`src/rtl/sim_host_if.sv`:
```
// Simulation host interface: console byte FIFO with paced drain, tohost pass/fail capture.
// Optional macro SIM_HOST_CYCLE_CNT_EN adds a 64-bit cycle counter at CONSOLE_ADDR+8/+12.
module sim_host_if #(
  parameter int unsigned FIFO_DEPTH   = 16,
  parameter int unsigned TX_DIV       = 4,
  parameter logic [31:0] CONSOLE_ADDR = 32'h9a10_0000,
  parameter logic [31:0] TOHOST_ADDR  = 32'h8000_1000
) (
  input  logic        clk,
  input  logic        reset,
  input  logic        data_req_i,
  input  logic        data_we_i,
  input  logic [3:0]  data_be_i,
  input  logic [31:0] data_addr_i,
  input  logic [31:0] data_wdata_i,
  output logic        data_gnt_o,
  output logic        data_rvalid_o,
  output logic [31:0] data_rdata_o,
  output logic        char_valid_o,
  output logic [7:0]  char_data_o,
  input  logic        char_ready_i,
  output logic        tohost_valid_o,
  output logic [30:0] tohost_code_o,
  output logic        pass_o,
  output logic        fail_o
);

  localparam int unsigned PTR_W = (FIFO_DEPTH > 1) ? $clog2(FIFO_DEPTH) : 1;
  localparam int unsigned CNT_W = PTR_W + 1;
  localparam int unsigned GAP_W = (TX_DIV > 1) ? $clog2(TX_DIV) : 1;
  localparam logic [GAP_W-1:0] GAP_LOAD    = GAP_W'(TX_DIV - 1);
  localparam logic [CNT_W-1:0] DEPTH_CNT   = CNT_W'(FIFO_DEPTH);
  localparam logic [31:0]      STATUS_ADDR = CONSOLE_ADDR + 32'd4;

  typedef enum logic [1:0] {ST_IDLE, ST_GAP, ST_SEND} state_t;

  state_t             state, state_nxt;
  logic [GAP_W-1:0]   gap_cnt, gap_nxt;
  logic [7:0]         mem [FIFO_DEPTH];
  logic [PTR_W-1:0]   wr_ptr, rd_ptr;
  logic [CNT_W-1:0]   count;
  logic               fifo_full, fifo_empty;
  logic               console_wr, push, pop, tohost_wr;
  logic [31:0]        rd_val;
  logic               unused_be;

  assign unused_be  = ^data_be_i[3:1];
  assign fifo_full  = (count == DEPTH_CNT);
  assign fifo_empty = (count == '0);

  // Full comes from the registered count, so a same-cycle pop never frees a slot early.
  assign console_wr = data_we_i && (data_addr_i == CONSOLE_ADDR);
  assign data_gnt_o = data_req_i && !(console_wr && fifo_full);
  assign push       = data_gnt_o && console_wr && data_be_i[0];
  assign pop        = (state == ST_SEND) && char_ready_i;
  assign tohost_wr  = data_gnt_o && data_we_i && (data_addr_i == TOHOST_ADDR) &&
                      (data_wdata_i != 32'd0) && !pass_o && !fail_o;

  // Byte FIFO storage and pointers
  always_ff @(posedge clk) begin
    if (push) mem[wr_ptr] <= data_wdata_i[7:0];
  end

  always_ff @(posedge clk) begin
    if (!reset) begin
      wr_ptr <= '0;
      rd_ptr <= '0;
      count  <= '0;
    end else begin
      if (push) wr_ptr <= wr_ptr + PTR_W'(1);
      if (pop)  rd_ptr <= rd_ptr + PTR_W'(1);
      unique case ({push, pop})
        2'b10:   count <= count + CNT_W'(1);
        2'b01:   count <= count - CNT_W'(1);
        default: count <= count;
      endcase
    end
  end

`ifdef SIM_HOST_CYCLE_CNT_EN
  logic [63:0] cycle_cnt;

  always_ff @(posedge clk) begin
    if (!reset) cycle_cnt <= '0;
    else        cycle_cnt <= cycle_cnt + 64'd1;
  end
`endif

  // Drain FSM: state register
  always_ff @(posedge clk) begin
    if (!reset) begin
      state   <= ST_IDLE;
      gap_cnt <= '0;
    end else begin
      state   <= state_nxt;
      gap_cnt <= gap_nxt;
    end
  end

  // Drain FSM: next state; a byte pushed during the final pop keeps the drain going
  always_comb begin
    state_nxt = state;
    gap_nxt   = gap_cnt;
    unique case (state)
      ST_IDLE: begin
        if (!fifo_empty) begin
          state_nxt = ST_GAP;
          gap_nxt   = GAP_LOAD;
        end
      end
      ST_GAP: begin
        if (gap_cnt == '0) state_nxt = ST_SEND;
        else               gap_nxt   = gap_cnt - GAP_W'(1);
      end
      ST_SEND: begin
        if (char_ready_i) begin
          if ((count > CNT_W'(1)) || push) begin
            state_nxt = ST_GAP;
            gap_nxt   = GAP_LOAD;
          end else begin
            state_nxt = ST_IDLE;
          end
        end
      end
      default: state_nxt = ST_IDLE;
    endcase
  end

  // Drain FSM: outputs
  always_comb begin
    char_valid_o = (state == ST_SEND);
    char_data_o  = mem[rd_ptr];
  end

  // Read decode
  always_comb begin
    rd_val = '0;
    if (data_addr_i == STATUS_ADDR)
      rd_val = {16'b0, 8'(count), 6'b0, fifo_full, fifo_empty};
`ifdef SIM_HOST_CYCLE_CNT_EN
    else if (data_addr_i == CONSOLE_ADDR + 32'd8)
      rd_val = cycle_cnt[31:0];
    else if (data_addr_i == CONSOLE_ADDR + 32'd12)
      rd_val = cycle_cnt[63:32];
`endif
  end

  // Response channel
  always_ff @(posedge clk) begin
    if (!reset) begin
      data_rvalid_o <= 1'b0;
      data_rdata_o  <= '0;
    end else begin
      data_rvalid_o <= data_gnt_o;
      data_rdata_o  <= (data_gnt_o && !data_we_i) ? rd_val : 32'd0;
    end
  end

  // Tohost result capture: first nonzero write wins
  always_ff @(posedge clk) begin
    if (!reset) begin
      tohost_valid_o <= 1'b0;
      tohost_code_o  <= '0;
      pass_o         <= 1'b0;
      fail_o         <= 1'b0;
    end else begin
      tohost_valid_o <= tohost_wr;
      if (tohost_wr) begin
        if (data_wdata_i == 32'd1) begin
          pass_o <= 1'b1;
        end else begin
          fail_o        <= 1'b1;
          tohost_code_o <= data_wdata_i[31:1];
        end
      end
    end
  end

endmodule

```
`config.mk`:
```
export PLATFORM = ihp-sg13g2
export DESIGN_NAME = sim_host_if
export DESIGN_NICKNAME = d
export VERILOG_FILES = /design/src/rtl/sim_host_if.sv
export SDC_FILE = /design/constraint.sdc
export NUM_CORES = 1
export LEC_CHECK = 0
export ABC_AREA = 1
export ABC_CLOCK_PERIOD_IN_PS = 3450
export BUFFER_PORTS_ARGS = -buffer_cell sg13g2_buf_2
export CAP_MARGIN = 40
export CORE_MARGIN = 22
export CORE_UTILIZATION = 60
export CTS_CLUSTER_DIAMETER = 150
export DETAILED_ROUTE_END_ITERATION = 12
export GPL_ROUTABILITY_DRIVEN = 1
export PLACE_DENSITY = 0.93
export RECOVER_POWER = 100
export SLEW_MARGIN = 20
export SYNTH_ARGS = -nofsm -noshare
export SYNTH_HDL_FRONTEND = slang
export SYNTH_SLANG_ARGS = --single-unit
export TNS_END_PERCENT = 10
```
`constraint.sdc`:
```
create_clock -name clk -period 3.45 [get_ports clk]
set_input_delay 0.69 -clock clk [delete_from_list [all_inputs] [get_ports clk]]
set_output_delay 0.69 -clock clk [all_outputs]
set_load 0.02 [all_outputs]
```
* Word-level counts from Yosys, hierarchy flattened
Memories as Yosys holds them, arrays and structs flattened. A register that Yosys moved wholly into a read port is not among the register bits.
Cells that the tools add are included.
W data, S select, Z words.
** Word-level totals
- Bits in registers :: 84
- Memories kept :: 1
- Input bits :: 73
- Logic and storage cells :: 78
- Memory bits (writable) :: 128
** Cells by class
- Eq/ne operators :: 14
- Add/sub/neg operators :: 5
- Bitwise operators :: 1
- Muxes and demuxes :: 15
- Reduce and logical (&&, ||, !) cells :: 29
- Order comparisons :: 1
** Memories
- mem :: words 16, bits a word 8, rd ports 1, clocked after Yosys merged registers in 1, wr ports 1, line 39 : logic [7:0] mem [FIFO_DEPTH];
** Operator list (number)
- $eq A32 B32 Y1 const B :: 3
- $eq A32 B1 Y1 const B :: 1
- $reduce_bool A32 Y1 :: 1
- $mux W2 :: 7
- $logic_and A1 B1 Y1 :: 12
- $pmux W2 S3 :: 2
- $pmux W5 S2 :: 1
- $add A4 B1 Y4 const B :: 2
- $mux W4 :: 2
- $ne A2 B2 Y1 const B :: 3
- $reduce_and A2 Y1 :: 3
- $reduce_and A3 Y1 :: 2
- $add A5 B1 Y5 const B :: 1
- $eq A5 B5 Y1 const B :: 1
- $gt A5 B1 Y1 const B :: 1
- $logic_not A5 Y1 :: 1
- $reduce_and A5 Y1 :: 1
- $sub A5 B1 Y5 const B :: 1
- $eq A2 B1 Y1 const B :: 2
- $eq A2 B2 Y1 const B :: 2
- $logic_not A1 Y1 :: 4
- $logic_not A2 Y1 :: 2
- $ne A2 B1 Y1 const B :: 2
- $mux W1 :: 3
- other kinds (5) :: 5

* Logic depth before layout (Yosys ltp)
Gate-level depths: netlist (run 1).
- Word-level depth :: 11
- Gate-level depth with buffers :: 15
- Mapped depth without buffers :: 14

* Worst setup path before layout (run 1)
Ideal clock, no wire load.
- Kind :: input -> output
- From :: in data_addr_i[16]
- To :: out data_gnt_o
- Stages :: 8
- Data arrival time :: 1.283 ns
- Path buffers :: 0
- Required time :: 2.760 ns
- Path slack :: 1.477 ns
- Cells stage by stage :: nor2_2 > nand2_2 > nor2_2 > nand2_2 > nor3_2 > nand3_1 > nand2_2 > inv_1
** On the way
- Cells in the longest elaborated chain, start to end :: 5
** Ends and longest elaborated chain
- from (decl) :: line 14 : input logic [31:0] data_addr_i,
- $eq A32 B32 Y1 :: line 52 : assign console_wr = data_we_i && (data_addr_i == CONSOLE_ADDR);
- $logic_and A1 B1 Y1 :: line 52
- $logic_and A1 B1 Y1 :: line 53 : assign data_gnt_o = data_req_i && !(console_wr && fifo_full);
- $logic_not A1 Y1 :: line 53
- $logic_and A1 B1 Y1 :: line 53
- to (decl) :: line 16 : output logic data_gnt_o,
Every way passes these cells.

==> impl_summary.md, run 1 <==
Critical path
The number of cells traversed by the worst register-to-register path is 12. The longest individual stage delay on the worst path is 0.23 ns. The worst register-to-register path has a setup slack of 1.06 ns.

The largest fanout on the critical path is 8. The critical path's top delay family is buffers and inverters. The critical path start-end classification is flip-flop to output port. The worst register-to-register path ends at mem[9][2]$_DFFE_PP_.

The critical path contains buffers and inverters numbering 5 combined. The startpoint of the most critical register-to-register path is count[1]$_SDFFE_PN0P_. The data arrival time of the worst path is 2.04 ns.

STA classifies the critical path endpoint as an output port. The critical path's slowest cell is sg13g2_buf_1. At the worst endpoint, the required time is 2.76 ns. The cell with the most instances on the worst path is sg13g2_buf_1. The launching element type of the critical path is a flip-flop. Walking the worst path, the cells encountered are inv_1 > buf_1 > buf_1 > buf_1 > o21ai_1 > a21oi_1 > nor2_1 > o21ai_1 > nand3_1 > nand2_1 > buf_1.

Placement
The HPWL reported at the end of detailed placement is 27840 um. Summing all placed instances gives a cell area of 19450 um^2. The global placer's final weighted congestion is 0.5455.

Port buffering added 121 buffers.

Layout
The ratio of cells with drive above 1 in the final layout is 0.09030. The filler cells instantiated in the layout total 1173. The number of antenna diodes in the final layout is 0. The area added between synthesis and finish is 20.39%.

Summing all non-filler instances in the final layout gives an area of 20770 um^2. For this run, the post-layout net count is 1569.

STA
Adding up every negative setup slack in the final design gives 0 ns. The time the worst path needs with I/O delays and setup is 2.725 ns. The slew at the pin with the worst max-slew slack is 0.4589 ns. Setup repair after global routing left no endpoint under its margin. The final number of hold-violating endpoints came to 0.

The worst pin sits at a relative slew slack of 0.8170. The setup skew after layout is 0.007730 ns. Dividing the final minimum period by the clock period gives 0.7900. Derived from the worst setup path, the maximum achievable clock frequency is 366.9 MHz.

The final max-slew violation count came to 0. Setup violations remaining at the end of the flow were counted as 0. The max-fanout violation count is 1.

Drt
In the routed design, unresolved DRC markers number 0. The final wirelength is 40750 um. The overall via count from detail_route is 9260. The number of vias per cell after detailed routing is 6.194. The number of detailed-routing iterations run before antenna repair is 5. The first routing iteration left 894 violations.

After detailed routing, the average wire length per cell comes to 27.26 um. The final antenna-violating net count is 0.

Clock tree
The number of buffers created by CTS is 49. The CTS H-tree depth is 5. The clock insertion delay at the later pin of the skew report is 0.37 ns. The number of cells upsized or downsized after cts is 0. The clock-pin slew on the worst setup and hold paths is 0.03 ns. The root cell of the clock tree is sg13g2_buf_8. TritonCTS built the clock tree. For this design, the sink count on the clock tree is 191. The number of hold buffers added after cts is 0.

The post-CTS setup repair buffer count is 0. The largest buffer count on any clock path is 3.

Synthesis
For this run, the number of Yosys warnings is 1. The number of synthesized register bits is 191. The most used standard cell by instance count after synthesis is sg13g2_o21ai_1.

The synthesized netlist contains 28 unique library cells. The predominant post-synthesis flop cell is sg13g2_dfrbpq_1. The cell area that synthesis handed to floorplanning was 17250 um^2. Synthesis handed over a netlist of 1129 instances. Of the post-synthesis cell area, the dominant cell type holds 0.5424. The average footprint of a synthesized cell is 15.28 um^2. Of the synthesized area, sequential elements account for 0.5424. By count the netlist is led by 206 x sg13g2_o21ai_1, 191 x sg13g2_dfrbpq_1, 180 x sg13g2_nand2_1. Ranked by total cell area, the synthesized netlist is headed by sg13g2_dfrbpq_1 54%, sg13g2_o21ai_1 11%, sg13g2_nand2_1 7.6%, sg13g2_nor2_1 4.9%, sg13g2_buf_1 3.0%. The biggest area contributor in the post-synthesis netlist is sg13g2_dfrbpq_1.

Floorplanning
The die is 213.6 um wide. The initial cell density of the core is 0.6122. The standard cell core area is 28180 um^2. The number of placement rows is 44. The count of inserted tapcells is 0.

The I/O pin total is 150. The die covers 45610 um^2. From bottom edge to top edge, the die measures 213.6 um.

Pwr
Summed over all cells, the static leakage comes to 601.4 nW. The power density over the cells is 252.7 nW/um^2. IR analysis of the VDD net gives a maximum drop of 3.064 mV.

Global routing
The maximum number of pins on one net before global-route repair is 17. The initial antenna violation count is 0. The first global-routing pass estimated 62600 um of wire. The overflow left after global routing is 0. The total routing resource utilization after global routing is 0.1194. The number of global-route vias before repair is 8811.

Run status
The run finished, with violations left. The checks that failed: fanout limit.

Worst hold path
For hold timing, the worst endpoint is data_rdata_o[0]$_SDFF_PN0_. Counting instances, the worst hold path has a depth of 1. The class of the most critical hold timing path is flip-flop to flip-flop. The origin of the worst min-delay path is count[4]$_SDFFE_PN0P_.

Job
Across the run, the number of max-cap violations was 0.
## routing by layer
metal | global-route usage | up-vias | wire length (um)
Metal5 | 0 | - | 45
Metal4 | 0.01406 | 8 | 4405
Metal3 | 0.1521 | 618 | 14840
Metal2 | 0.3354 | 4302 | 21460
Metal1 | - | 4332 | -
## power breakdown
part	internal (W)	total, W	switching, W
Clock	0.00138	0.00205	0.000676
Sequential	0.00298	0.00299	0.0000100
Combinational	0.0000612	0.000205	0.000143
Total	0.00442	0.00525	0.000829
## worst max-delay path by stage
stage	startpoint	endpoint	slack (ns)	cells past startpoint
after floorplan	data_addr_i[16]	data_gnt_o	1.48	8
after global placement	data_addr_i[14]	mem[8][5]$_DFFE_PP_	0.81	14
after detailed placement	data_addr_i[0]	mem[9][4]$_DFFE_PP_	0.68	14
after CTS	flip-flop	char_data_o[5]	0.76	11
after global routing	data_addr_i[31]	mem[8][3]$_DFFE_PP_	0.55	15
final	flip-flop	char_data_o[5]	0.72	11
## placed cells by master (no fill, tap or decap)
cell type          n
sg13g2_o21ai_1   206
sg13g2_nand2_1   191
sg13g2_dfrbpq_1  191
sg13g2_tiehi     191
sg13g2_buf_1     143
sg13g2_nor2_1    122
sg13g2_inv_1      95
sg13g2_buf_2      66
sg13g2_a21oi_1    55
sg13g2_nand3_1    55
sg13g2_nor3_1     49
sg13g2_buf_8      33
sg13g2_tielo      25
sg13g2_buf_16     16
sg13g2_nor2b_1     9
sg13g2_nor4_1      9
sg13g2_nand2_2     8
sg13g2_nor2_2      7
sg13g2_nand4_1     7
sg13g2_and2_1      4
sg13g2_nand2b_1    3
sg13g2_nor3_2      2
sg13g2_inv_2       2
sg13g2_a21o_1      2
sg13g2_a22oi_1     1
sg13g2_inv_4       1
sg13g2_xnor2_1     1
sg13g2_and3_1      1
## kinds of logic (layout without fill, tap and decap cells)
kind of cell	count (synthesis)	in the layout	share of synthesized area
xor+xnor	1	1	0.0008414
other cells	2	216	0.0008414
buf+inv	204	356	0.09434
flops	191	191	0.5424
compound gates	264	264	0.1394
simple gates	467	467	0.2222
## state kept, by name (all words and copies together), names as in the netlist, named ones only
signal,flops
count,5
data_rdata_o,7
data_rvalid_o,1
fail_o,1
gap_cnt,2
mem,128
pass_o,1
rd_ptr,4
state,2
tohost_code_o,31
tohost_valid_o,1
wr_ptr,4
## cell type report
cell class | count | area (um^2) | area share
clock buffers | 49 | 1504 | 0.07242
clock inverters | 1 | 5.443 | 0.0002621
flip-flops and latches | 191 | 9357 | 0.4505
multi-input cells | 732 | 6162 | 0.2967
repair buffers | 209 | 1637 | 0.07880
tie cells | 216 | 1568 | 0.07548
inverters | 97 | 537.1 | 0.02586
## per-stage QoR
step           std cells    util  hold slack [ns]  worst slack [ns]  power, W
6_report            1495  0.7370           0.2587            0.7246  0.005249
5_1_grt             1495  0.7370           0.2855            0.5529  0.005373
4_1_cts             1495  0.7438           0.2573            0.7604  0.005243
3_5_place_dp        1445  0.6903           0.2492            0.6804  0.003209
3_3_place_gp        1445  0.6903           0.2409            0.8089  0.003201
2_1_floorplan       1343       -           0.2366             1.477  0.003153
Power figures use the tool's default switching activity.
==> inputs of run 2 (changes only) <==
ABC_CLOCK_PERIOD_IN_PS = 2800   (was 3450)
CORE_UTILIZATION = 57   (was 60)
PLACE_DENSITY = 0.89   (was 0.93)
clock period = 2.8 ns   (was 3.45 ns; I/O delays follow)
==> run 2 against run 1 <==
Global-route usage is 1.7 points lower. Cell count is 0.20% higher. Via count is 5.8% lower. Largest power group unchanged. The flow still finishes with violations (fanout limit). Clock-buffer cell count stayed put. Register-to-register slack worse by 0.32 ns.
==> impl_summary.md, run 2 (synthesized netlist as in run 1, its figures left out) <==
Run status
The flow ran to the end, but the final reports show violations. The final reports fail on fanout limit.

Clock tree
The largest buffer count on any clock path is 3. The clock insertion delay at the later pin of the skew report is 0.37 ns. The clock-pin slew on the worst setup and hold paths is 0.03 ns. The number of hold buffers added after cts is 0. TritonCTS built the clock tree. The cell sitting at the root of the clock tree is a sg13g2_buf_8.

The H-tree generated during clock tree synthesis spans 5 levels. The number of cells upsized or downsized after cts is 0. The number of clock sinks is 191. Clock tree synthesis inserted a total of 49 buffers. The post-CTS setup repair buffer count is 0.

Layout
The total inserted antenna cells is 0. Once layout is done, the placed cells without fillers occupy 20790 um^2. Measured on the finished design, the core utilization comes to 0.7034.

Compared with the post-synthesis result, the final layout area differs by 20.51%. In the final layout, the registers with the most flip-flops are mem: 128 flops, tohost_code_o: 31 flops, data_rdata_o: 7 flops. The most frequent standard cell in the layout excluding fill and tap cells is sg13g2_o21ai_1.

Of the cells placed in the final design, the portion with a size suffix greater than 1 is 0.09146. At the end of the flow, the number of nets in the layout was 1572. The register with the most flip-flops in the layout has 128 of them. The top cell types in the final layout, fill and taps aside, are 206 x sg13g2_o21ai_1, 191 x sg13g2_dfrbpq_1, 191 x sg13g2_tiehi. More flip-flops sit in one register than any other, and that register is mem.

STA
The upper clock frequency limit is 410.3 MHz. The ratio of final minimum period to clock period is 0.8704. For the pin with the worst max-slew slack, the measured transition is 0.3844 ns. The setup skew after layout is 0.006459 ns. Setup repair after global routing left no endpoint under its margin. The final number of hold-violating endpoints came to 0. The final setup TNS is 0 ns. The time the worst path needs with I/O delays and setup is 2.437 ns. In this run the tightest slew margin relative to its limit is 0.8467. Final hold analysis gives a worst-case slack of 0.2570 ns. The final max-slew violation count is 0. The max-fanout violation count came to 1. Setup violations remaining at the end of the flow were counted as 0.

Global routing
The maximum number of pins on one net before global-route repair is 17. The first global-routing pass estimated 57100 um of wire. The initial antenna violation count is 0. For this run the aggregate overflow at the end of global routing stands at 0. The total routing resource utilization after global routing is 0.1027. The number of global-route vias before repair is 8445.

Pwr
In this run the power density over the cells is 310.9 nW/um^2. IR analysis of the VDD net gives a maximum drop of 4.722 mV. The static leakage is 671.3 nW. The overall power after layout is 0.006463 W.

Critical path
The number of buffers and inverters on the critical path is 4. The launching element type of the critical path is a flip-flop. In this design, the largest share of critical-path delay is due to buffers and inverters. Traced cell by cell, the critical path runs through buf_1 > buf_1 > buf_1 > a21oi_1 > o21ai_1 > nand3_1 > a22oi_1 > buf_1.

The cell with the most instances on the worst path is sg13g2_buf_1. The largest single stage delay on the critical path is 0.25 ns. The data required time at the worst endpoint is 2.24 ns. The critical path start-end classification is flip-flop to output port. The data arrival time of the worst path is 1.88 ns. The type of element capturing the critical path is an output port. The slowest stage of the critical path is the sg13g2_dfrbpq_1 cell. In this run the number of cells on the critical path is 8. The number of cells traversed by the worst register-to-register path is 12. Along the worst path, the maximum fanout reaches 8.

Floorplanning
The standard cell core area is 29560 um^2. For this design the top-level I/O count stands at 150. For this configuration, the core starts out at a cell density of 0.5837. The x dimension of the die is 218.0 um. The die covers 47510 um^2. The number of placement rows is 45. Measured along the y axis, the die boundary spans 218.0 um. The count of inserted tapcells is 0.

Placement
The count of port buffers added during placement is 121. The global placer's final weighted congestion is 0.5347. The HPWL reported at the end of detailed placement is 27470 um. The post-place instance area is 19480 um^2.

Drt
In the routed design, unresolved DRC markers number 0. The final route contains 8723 vias. The final antenna-violating net count is 0. The first routing iteration left 631 violations.

The first TritonRoute pass finished after 5 iterations. After detailed routing, the number of vias per cell comes to 5.823. The final layout contains routed wiring with a total length of 36490 um. The average wire length per cell after detail routing is 24.36 um.

Job
The tool flagged a number of max-cap violations equal to 0.

Worst hold path
The worst hold path belongs to the class flip-flop to flip-flop. Counting instances, the worst hold path has a depth of 1.
==> run 2: cell types whose count changed in the layout (fill, tap and decap cells not counted) <==
cell	before	now
sg13g2_nand2_1	191	190
sg13g2_nor2_2	7	8
sg13g2_inv_1	95	96
sg13g2_nor3_1	49	50
sg13g2_buf_2	66	68
sg13g2_nor2_1	122	121
sg13g2_nor3_2	2	1
sg13g2_nand2_2	8	9
sg13g2_buf_1	143	144
sg13g2_inv_4	1	0
==> run 2: path summary, 6_finish.rpt <==
path                              start                              to  slack [ns]
hold / removal    count[4]$_SDFFE_PN0P_      data_rdata_o[0]$_SDFF_PN0_        0.26
setup / recovery              flip-flop                  char_data_o[6]        0.36
setup reg to reg  count[1]$_SDFFE_PN0P_  tohost_code_o[16]$_SDFFE_PN0P_        0.74
hold reg to reg   count[4]$_SDFFE_PN0P_      data_rdata_o[0]$_SDFF_PN0_        0.26
==> run 2: through the flow <==
| step | cells | setup WS, ns |
|---|---|---|
| 2_1_floorplan | 1343 | 1.087 |
| 3_3_place_gp | 1448 | 0.6142 |
| 3_5_place_dp | 1448 | 0.4988 |
| 4_1_cts | 1498 | 0.3571 |
| 5_1_grt | 1498 | 0.1782 |
| 6_report | 1498 | 0.3629 |
==> run 2: where the power goes <==
group | internal [W] | switching [W]
registers | 0.00367 | 0.0000127
logic | 0.0000760 | 0.000177
clock network | 0.00170 | 0.000827
==> run 2: cell type report <==
type | instances | area [um^2]
Sequential cell | 191 | 9357
Fill cell | 1335 | 8767
Multi-Input combinational cell | 732 | 6162
Timing Repair Buffer | 212 | 1662
Tie cell | 216 | 1568
Clock buffer | 49 | 1504
Inverter | 97 | 531.6
Clock inverter | 1 | 5.443
==> run 2: per-layer routing <==
metal	wire (um)	share of wire	up-vias	track usage
Metal1	-	-	4348	-
Metal2	20310	0.56	3998	0.2834
Metal3	13660	0.37	371	0.1378
Metal4	2454	0.067	6	0.007350
Metal5	63	0.0017	-	0
==> inputs of run 3 (changes only) <==
ABC_AREA = not set   (was 1)
MAX_ROUTING_LAYER = Metal4   (was not set)
==> run 3 against run 2 <==
Largest power group unchanged. Register-to-register slack improved by 0.16 ns. Critical path depth fell by 3. The run still ends with fanout limit unresolved. Cell area is 3.4% lower.
==> impl_summary.md, run 3 <==
Run status
The run finished, with violations left. The checks that failed: fanout limit.

STA
The slew at the pin with the worst max-slew slack is 0.4496 ns. The final max-slew violation count is 0. Final hold analysis gives a worst-case slack of 0.2823 ns. Setup violations remaining at the end of the flow were counted as 0. Across the routed clock network, the largest skew measured is 0.004935 ns. Based on the critical path, the design can be clocked at up to 429.5 MHz.

The final number of hold-violating endpoints is 0. Summed over all failing endpoints, the final setup total negative slack is 0 ns. The ratio of final minimum period to clock period is 0.8316. The max-slew headroom at the worst pin is 0.8207. The max-fanout violation count is 1. Setup repair after global routing left no endpoint under its margin. The time the worst path needs with I/O delays and setup is 2.328 ns.

Critical path
The type of element capturing the critical path is an output port. For flop-to-flop paths, the worst setup slack is 0.90 ns. The critical path goes through buf_1 > buf_1 > mux4_1 > mux4_1 > buf_1. STA puts the critical path data arrival time at 1.77 ns.

The critical path's slowest cell is sg13g2_buf_1. The endpoint identified for the worst register-to-register timing path is mem[13][6]$_DFFE_PP_. The number of cells on the worst reg-to-reg path is 7. By startpoint and endpoint, the worst setup path is classified as flip-flop to output port.

Counting stages on the worst path, the most repeated cell is sg13g2_buf_1. For this run, the slowest stage of the critical path takes 0.29 ns. The data required time at the worst endpoint is 2.24 ns.

The startpoint of the most critical register-to-register path is count[1]$_SDFFE_PN0P_. The launching element type of the critical path is a flip-flop. The largest fanout on the critical path is 8.

Clock tree
Counting the buffers created by CTS gives 49. The number of clock sinks is 191. The number of hold buffers added after CTS was 0. The root cell of the clock tree is sg13g2_buf_8.

The clock insertion delay at the later pin of the skew report is 0.37 ns. The H-tree was split into 5 levels. TritonCTS built the clock tree. After clock tree synthesis, the repair step resized 0 gates. Counting along the longest clock path gives a buffer depth of 3. The clock-pin slew on the worst setup and hold paths is 0.03 ns.

The post-CTS setup repair buffer count is 0.

Drt
After detailed routing, the Metal4 layer carries 821 um of wire. The number of vias per cell after detailed routing is 5.530. The detailed router used layers up to and including Metal4. The Metal2 routed wirelength after detailed routing is 15910 um.

Detailed routing placed a total of 12830 um of wire on Metal3. The average wire length per cell after detail routing is 28.85 um. The detailed router placed 5668 vias in this run. The first TritonRoute pass finished after 4 iterations.

The routed design has 29570 um of wire. After detailed routing, the number of remaining DRC violations is 0. The starting DRC count in detailed routing is 254.

The count of nets left with antenna violations once routing finished came out at 0.

Global routing
The initial antenna violation count was 0. The number of global-route vias before repair is 6378. The first global-routing pass estimated 45660 um of wire.

The maximum number of pins on one net before global-route repair is 17. The overflow left after global routing is 0. The total routing resource utilization after global routing is 0.1227.

Layout
The flip-flop count of the largest register after layout is 128. In the layout the commonest cells are 191 x sg13g2_dfrbpq_1, 191 x sg13g2_tiehi, 163 x sg13g2_mux2_1. The register with the most flip-flops in the final layout is mem. The net count of the finished layout is 1099. The final design utilization is 0.7150. Of the cells placed in the final design, the portion with a size suffix greater than 1 is 0.1141.

The largest registers in the layout are mem: 128 flops, tohost_code_o: 31 flops, data_rdata_o: 7 flops. Compared with the post-synthesis result, the final layout area differs by 22.76%. 0 antenna diodes ended up in the layout.

Placement
The global placer's final weighted congestion is 0.7993. The HPWL reported at the end of detailed placement is 22430 um. The count of port buffers added during placement is 121.

Floorplanning
The initial utilization of the core area, before any placement, comes to 0.5825. Pin placement for this block handled 150 I/O pins. The standard cell core area is 28100 um^2.

The area of the die is 45560 um^2. Across the placement rows, the number of tap cells is 0. The die is 213.5 um tall. The x dimension of the die is 213.5 um.

The floorplan has 44 rows.

Synthesis
In this run the mean area of a mapped cell was 24.47 um^2. Sorting the synthesized cells by how often they occur yields 191 x sg13g2_dfrbpq_1, 163 x sg13g2_mux2_1, 66 x sg13g2_buf_1. After synthesis, the cell types taking the most area are sg13g2_dfrbpq_1 57%, sg13g2_mux2_1 18%, sg13g2_mux4_1 9.3%, sg13g2_buf_1 2.9%, sg13g2_and2_1 2.1%. The distinct cell type count of the synthesized netlist is 32. The predominant post-synthesis flop cell is sg13g2_dfrbpq_1. Among all cell types in the netlist, the one instantiated most often is sg13g2_dfrbpq_1. The number of synthesized register bits is 191. The cell type with the largest total area after synthesis is sg13g2_dfrbpq_1. The number of cells produced by synthesis is 669. For this run, the number of Yosys warnings is 1.

The share of synthesized area in the top cell type comes to 0.5717. The share of the Yosys chip area taken by registers is 0.5717. After synthesis the cells add up to 16370 um^2.

Job
Across the run, the number of max-cap violations was 0.

Worst hold path
The origin of the worst min-delay path is count[4]$_SDFFE_PN0P_. For hold timing, the worst endpoint is data_rdata_o[0]$_SDFF_PN0_. The class of the most critical hold timing path is flip-flop to flip-flop. The number of stages on the worst hold path is 1.

Pwr
The worst-case IR drop observed on VDD is 3.551 mV. Dividing total power by cell area gives a power density of 318.0 nW/um^2. The static leakage is 644.7 nW.
-- run 3: area by class of cell --
cell class	count	area [um^2]
clock buffers	49	1504
clock inverters	1	5.443
fillers	1104	8009
inverters	11	59.88
multi-input cells	378	6176
flip-flops and latches	191	9357
tie cells	216	1568
repair buffers	179	1422
-- run 3: routing by layer --
metal | GRT usage | vias up
Metal5 | - | -
Metal2 | 0.2260 | 2502
Metal3 | 0.1365 | 112
Metal4 | 0.001573 | 0
Metal1 | - | 3054
-- run 3: cells by family after synthesis --
group                  share of synthesized area
other                                  0.0008868
AO/OA/AOI/OAI                           0.007092
buffers and inverters                    0.04944
XOR/XNOR                                 0.01153
flip-flops                                0.5717
AND/OR/NAND/NOR                          0.08558
multiplexers                              0.2738
-- run 3: metrics by stage --
stage	total power [W]	area [um^2]	instances	setup slack, ns
2_1_floorplan	0.003856	17920	883	0.8568
3_3_place_gp	0.003900	18690	975	0.4520
3_5_place_dp	0.003906	18690	975	0.4277
4_1_cts	0.006397	20200	1025	0.4520
5_1_grt	0.006536	20090	1025	0.3365
6_report	0.006389	20090	1025	0.4716
-- run 3: critical path, delay by kind of cell (launching register included) --
| kind | cells | cell delay (ns) |
|---|---|---|
| multiplexers | 2 | 0.42 |
| flip-flops | 1 | 0.28 |
| buffers and inverters | 3 | 0.70 |
-- run 3: worst max path at each step --
stage              startpoint                   end  slack [ns]  cells after the start
2_1_floorplan  data_addr_i[5]   mem[2][0]$_DFFE_PP_        0.86                      8
3_3_place_gp   data_addr_i[5]  mem[15][5]$_DFFE_PP_        0.45                      8
3_5_place_dp   data_addr_i[5]  mem[10][5]$_DFFE_PP_        0.43                      8
4_1_cts             flip-flop        char_data_o[2]        0.45                      5
5_1_grt             flip-flop        char_data_o[7]        0.34                      5
6_report            flip-flop        char_data_o[3]        0.47                      5
-- run 3: report_power, final --
| group | internal, W | switching [W] |
|---|---|---|
| logic | 0.0000595 | 0.000111 |
| registers | 0.00371 | 0.00000735 |
| clock network | 0.00169 | 0.000807 |
| total | 0.00546 | 0.000926 |
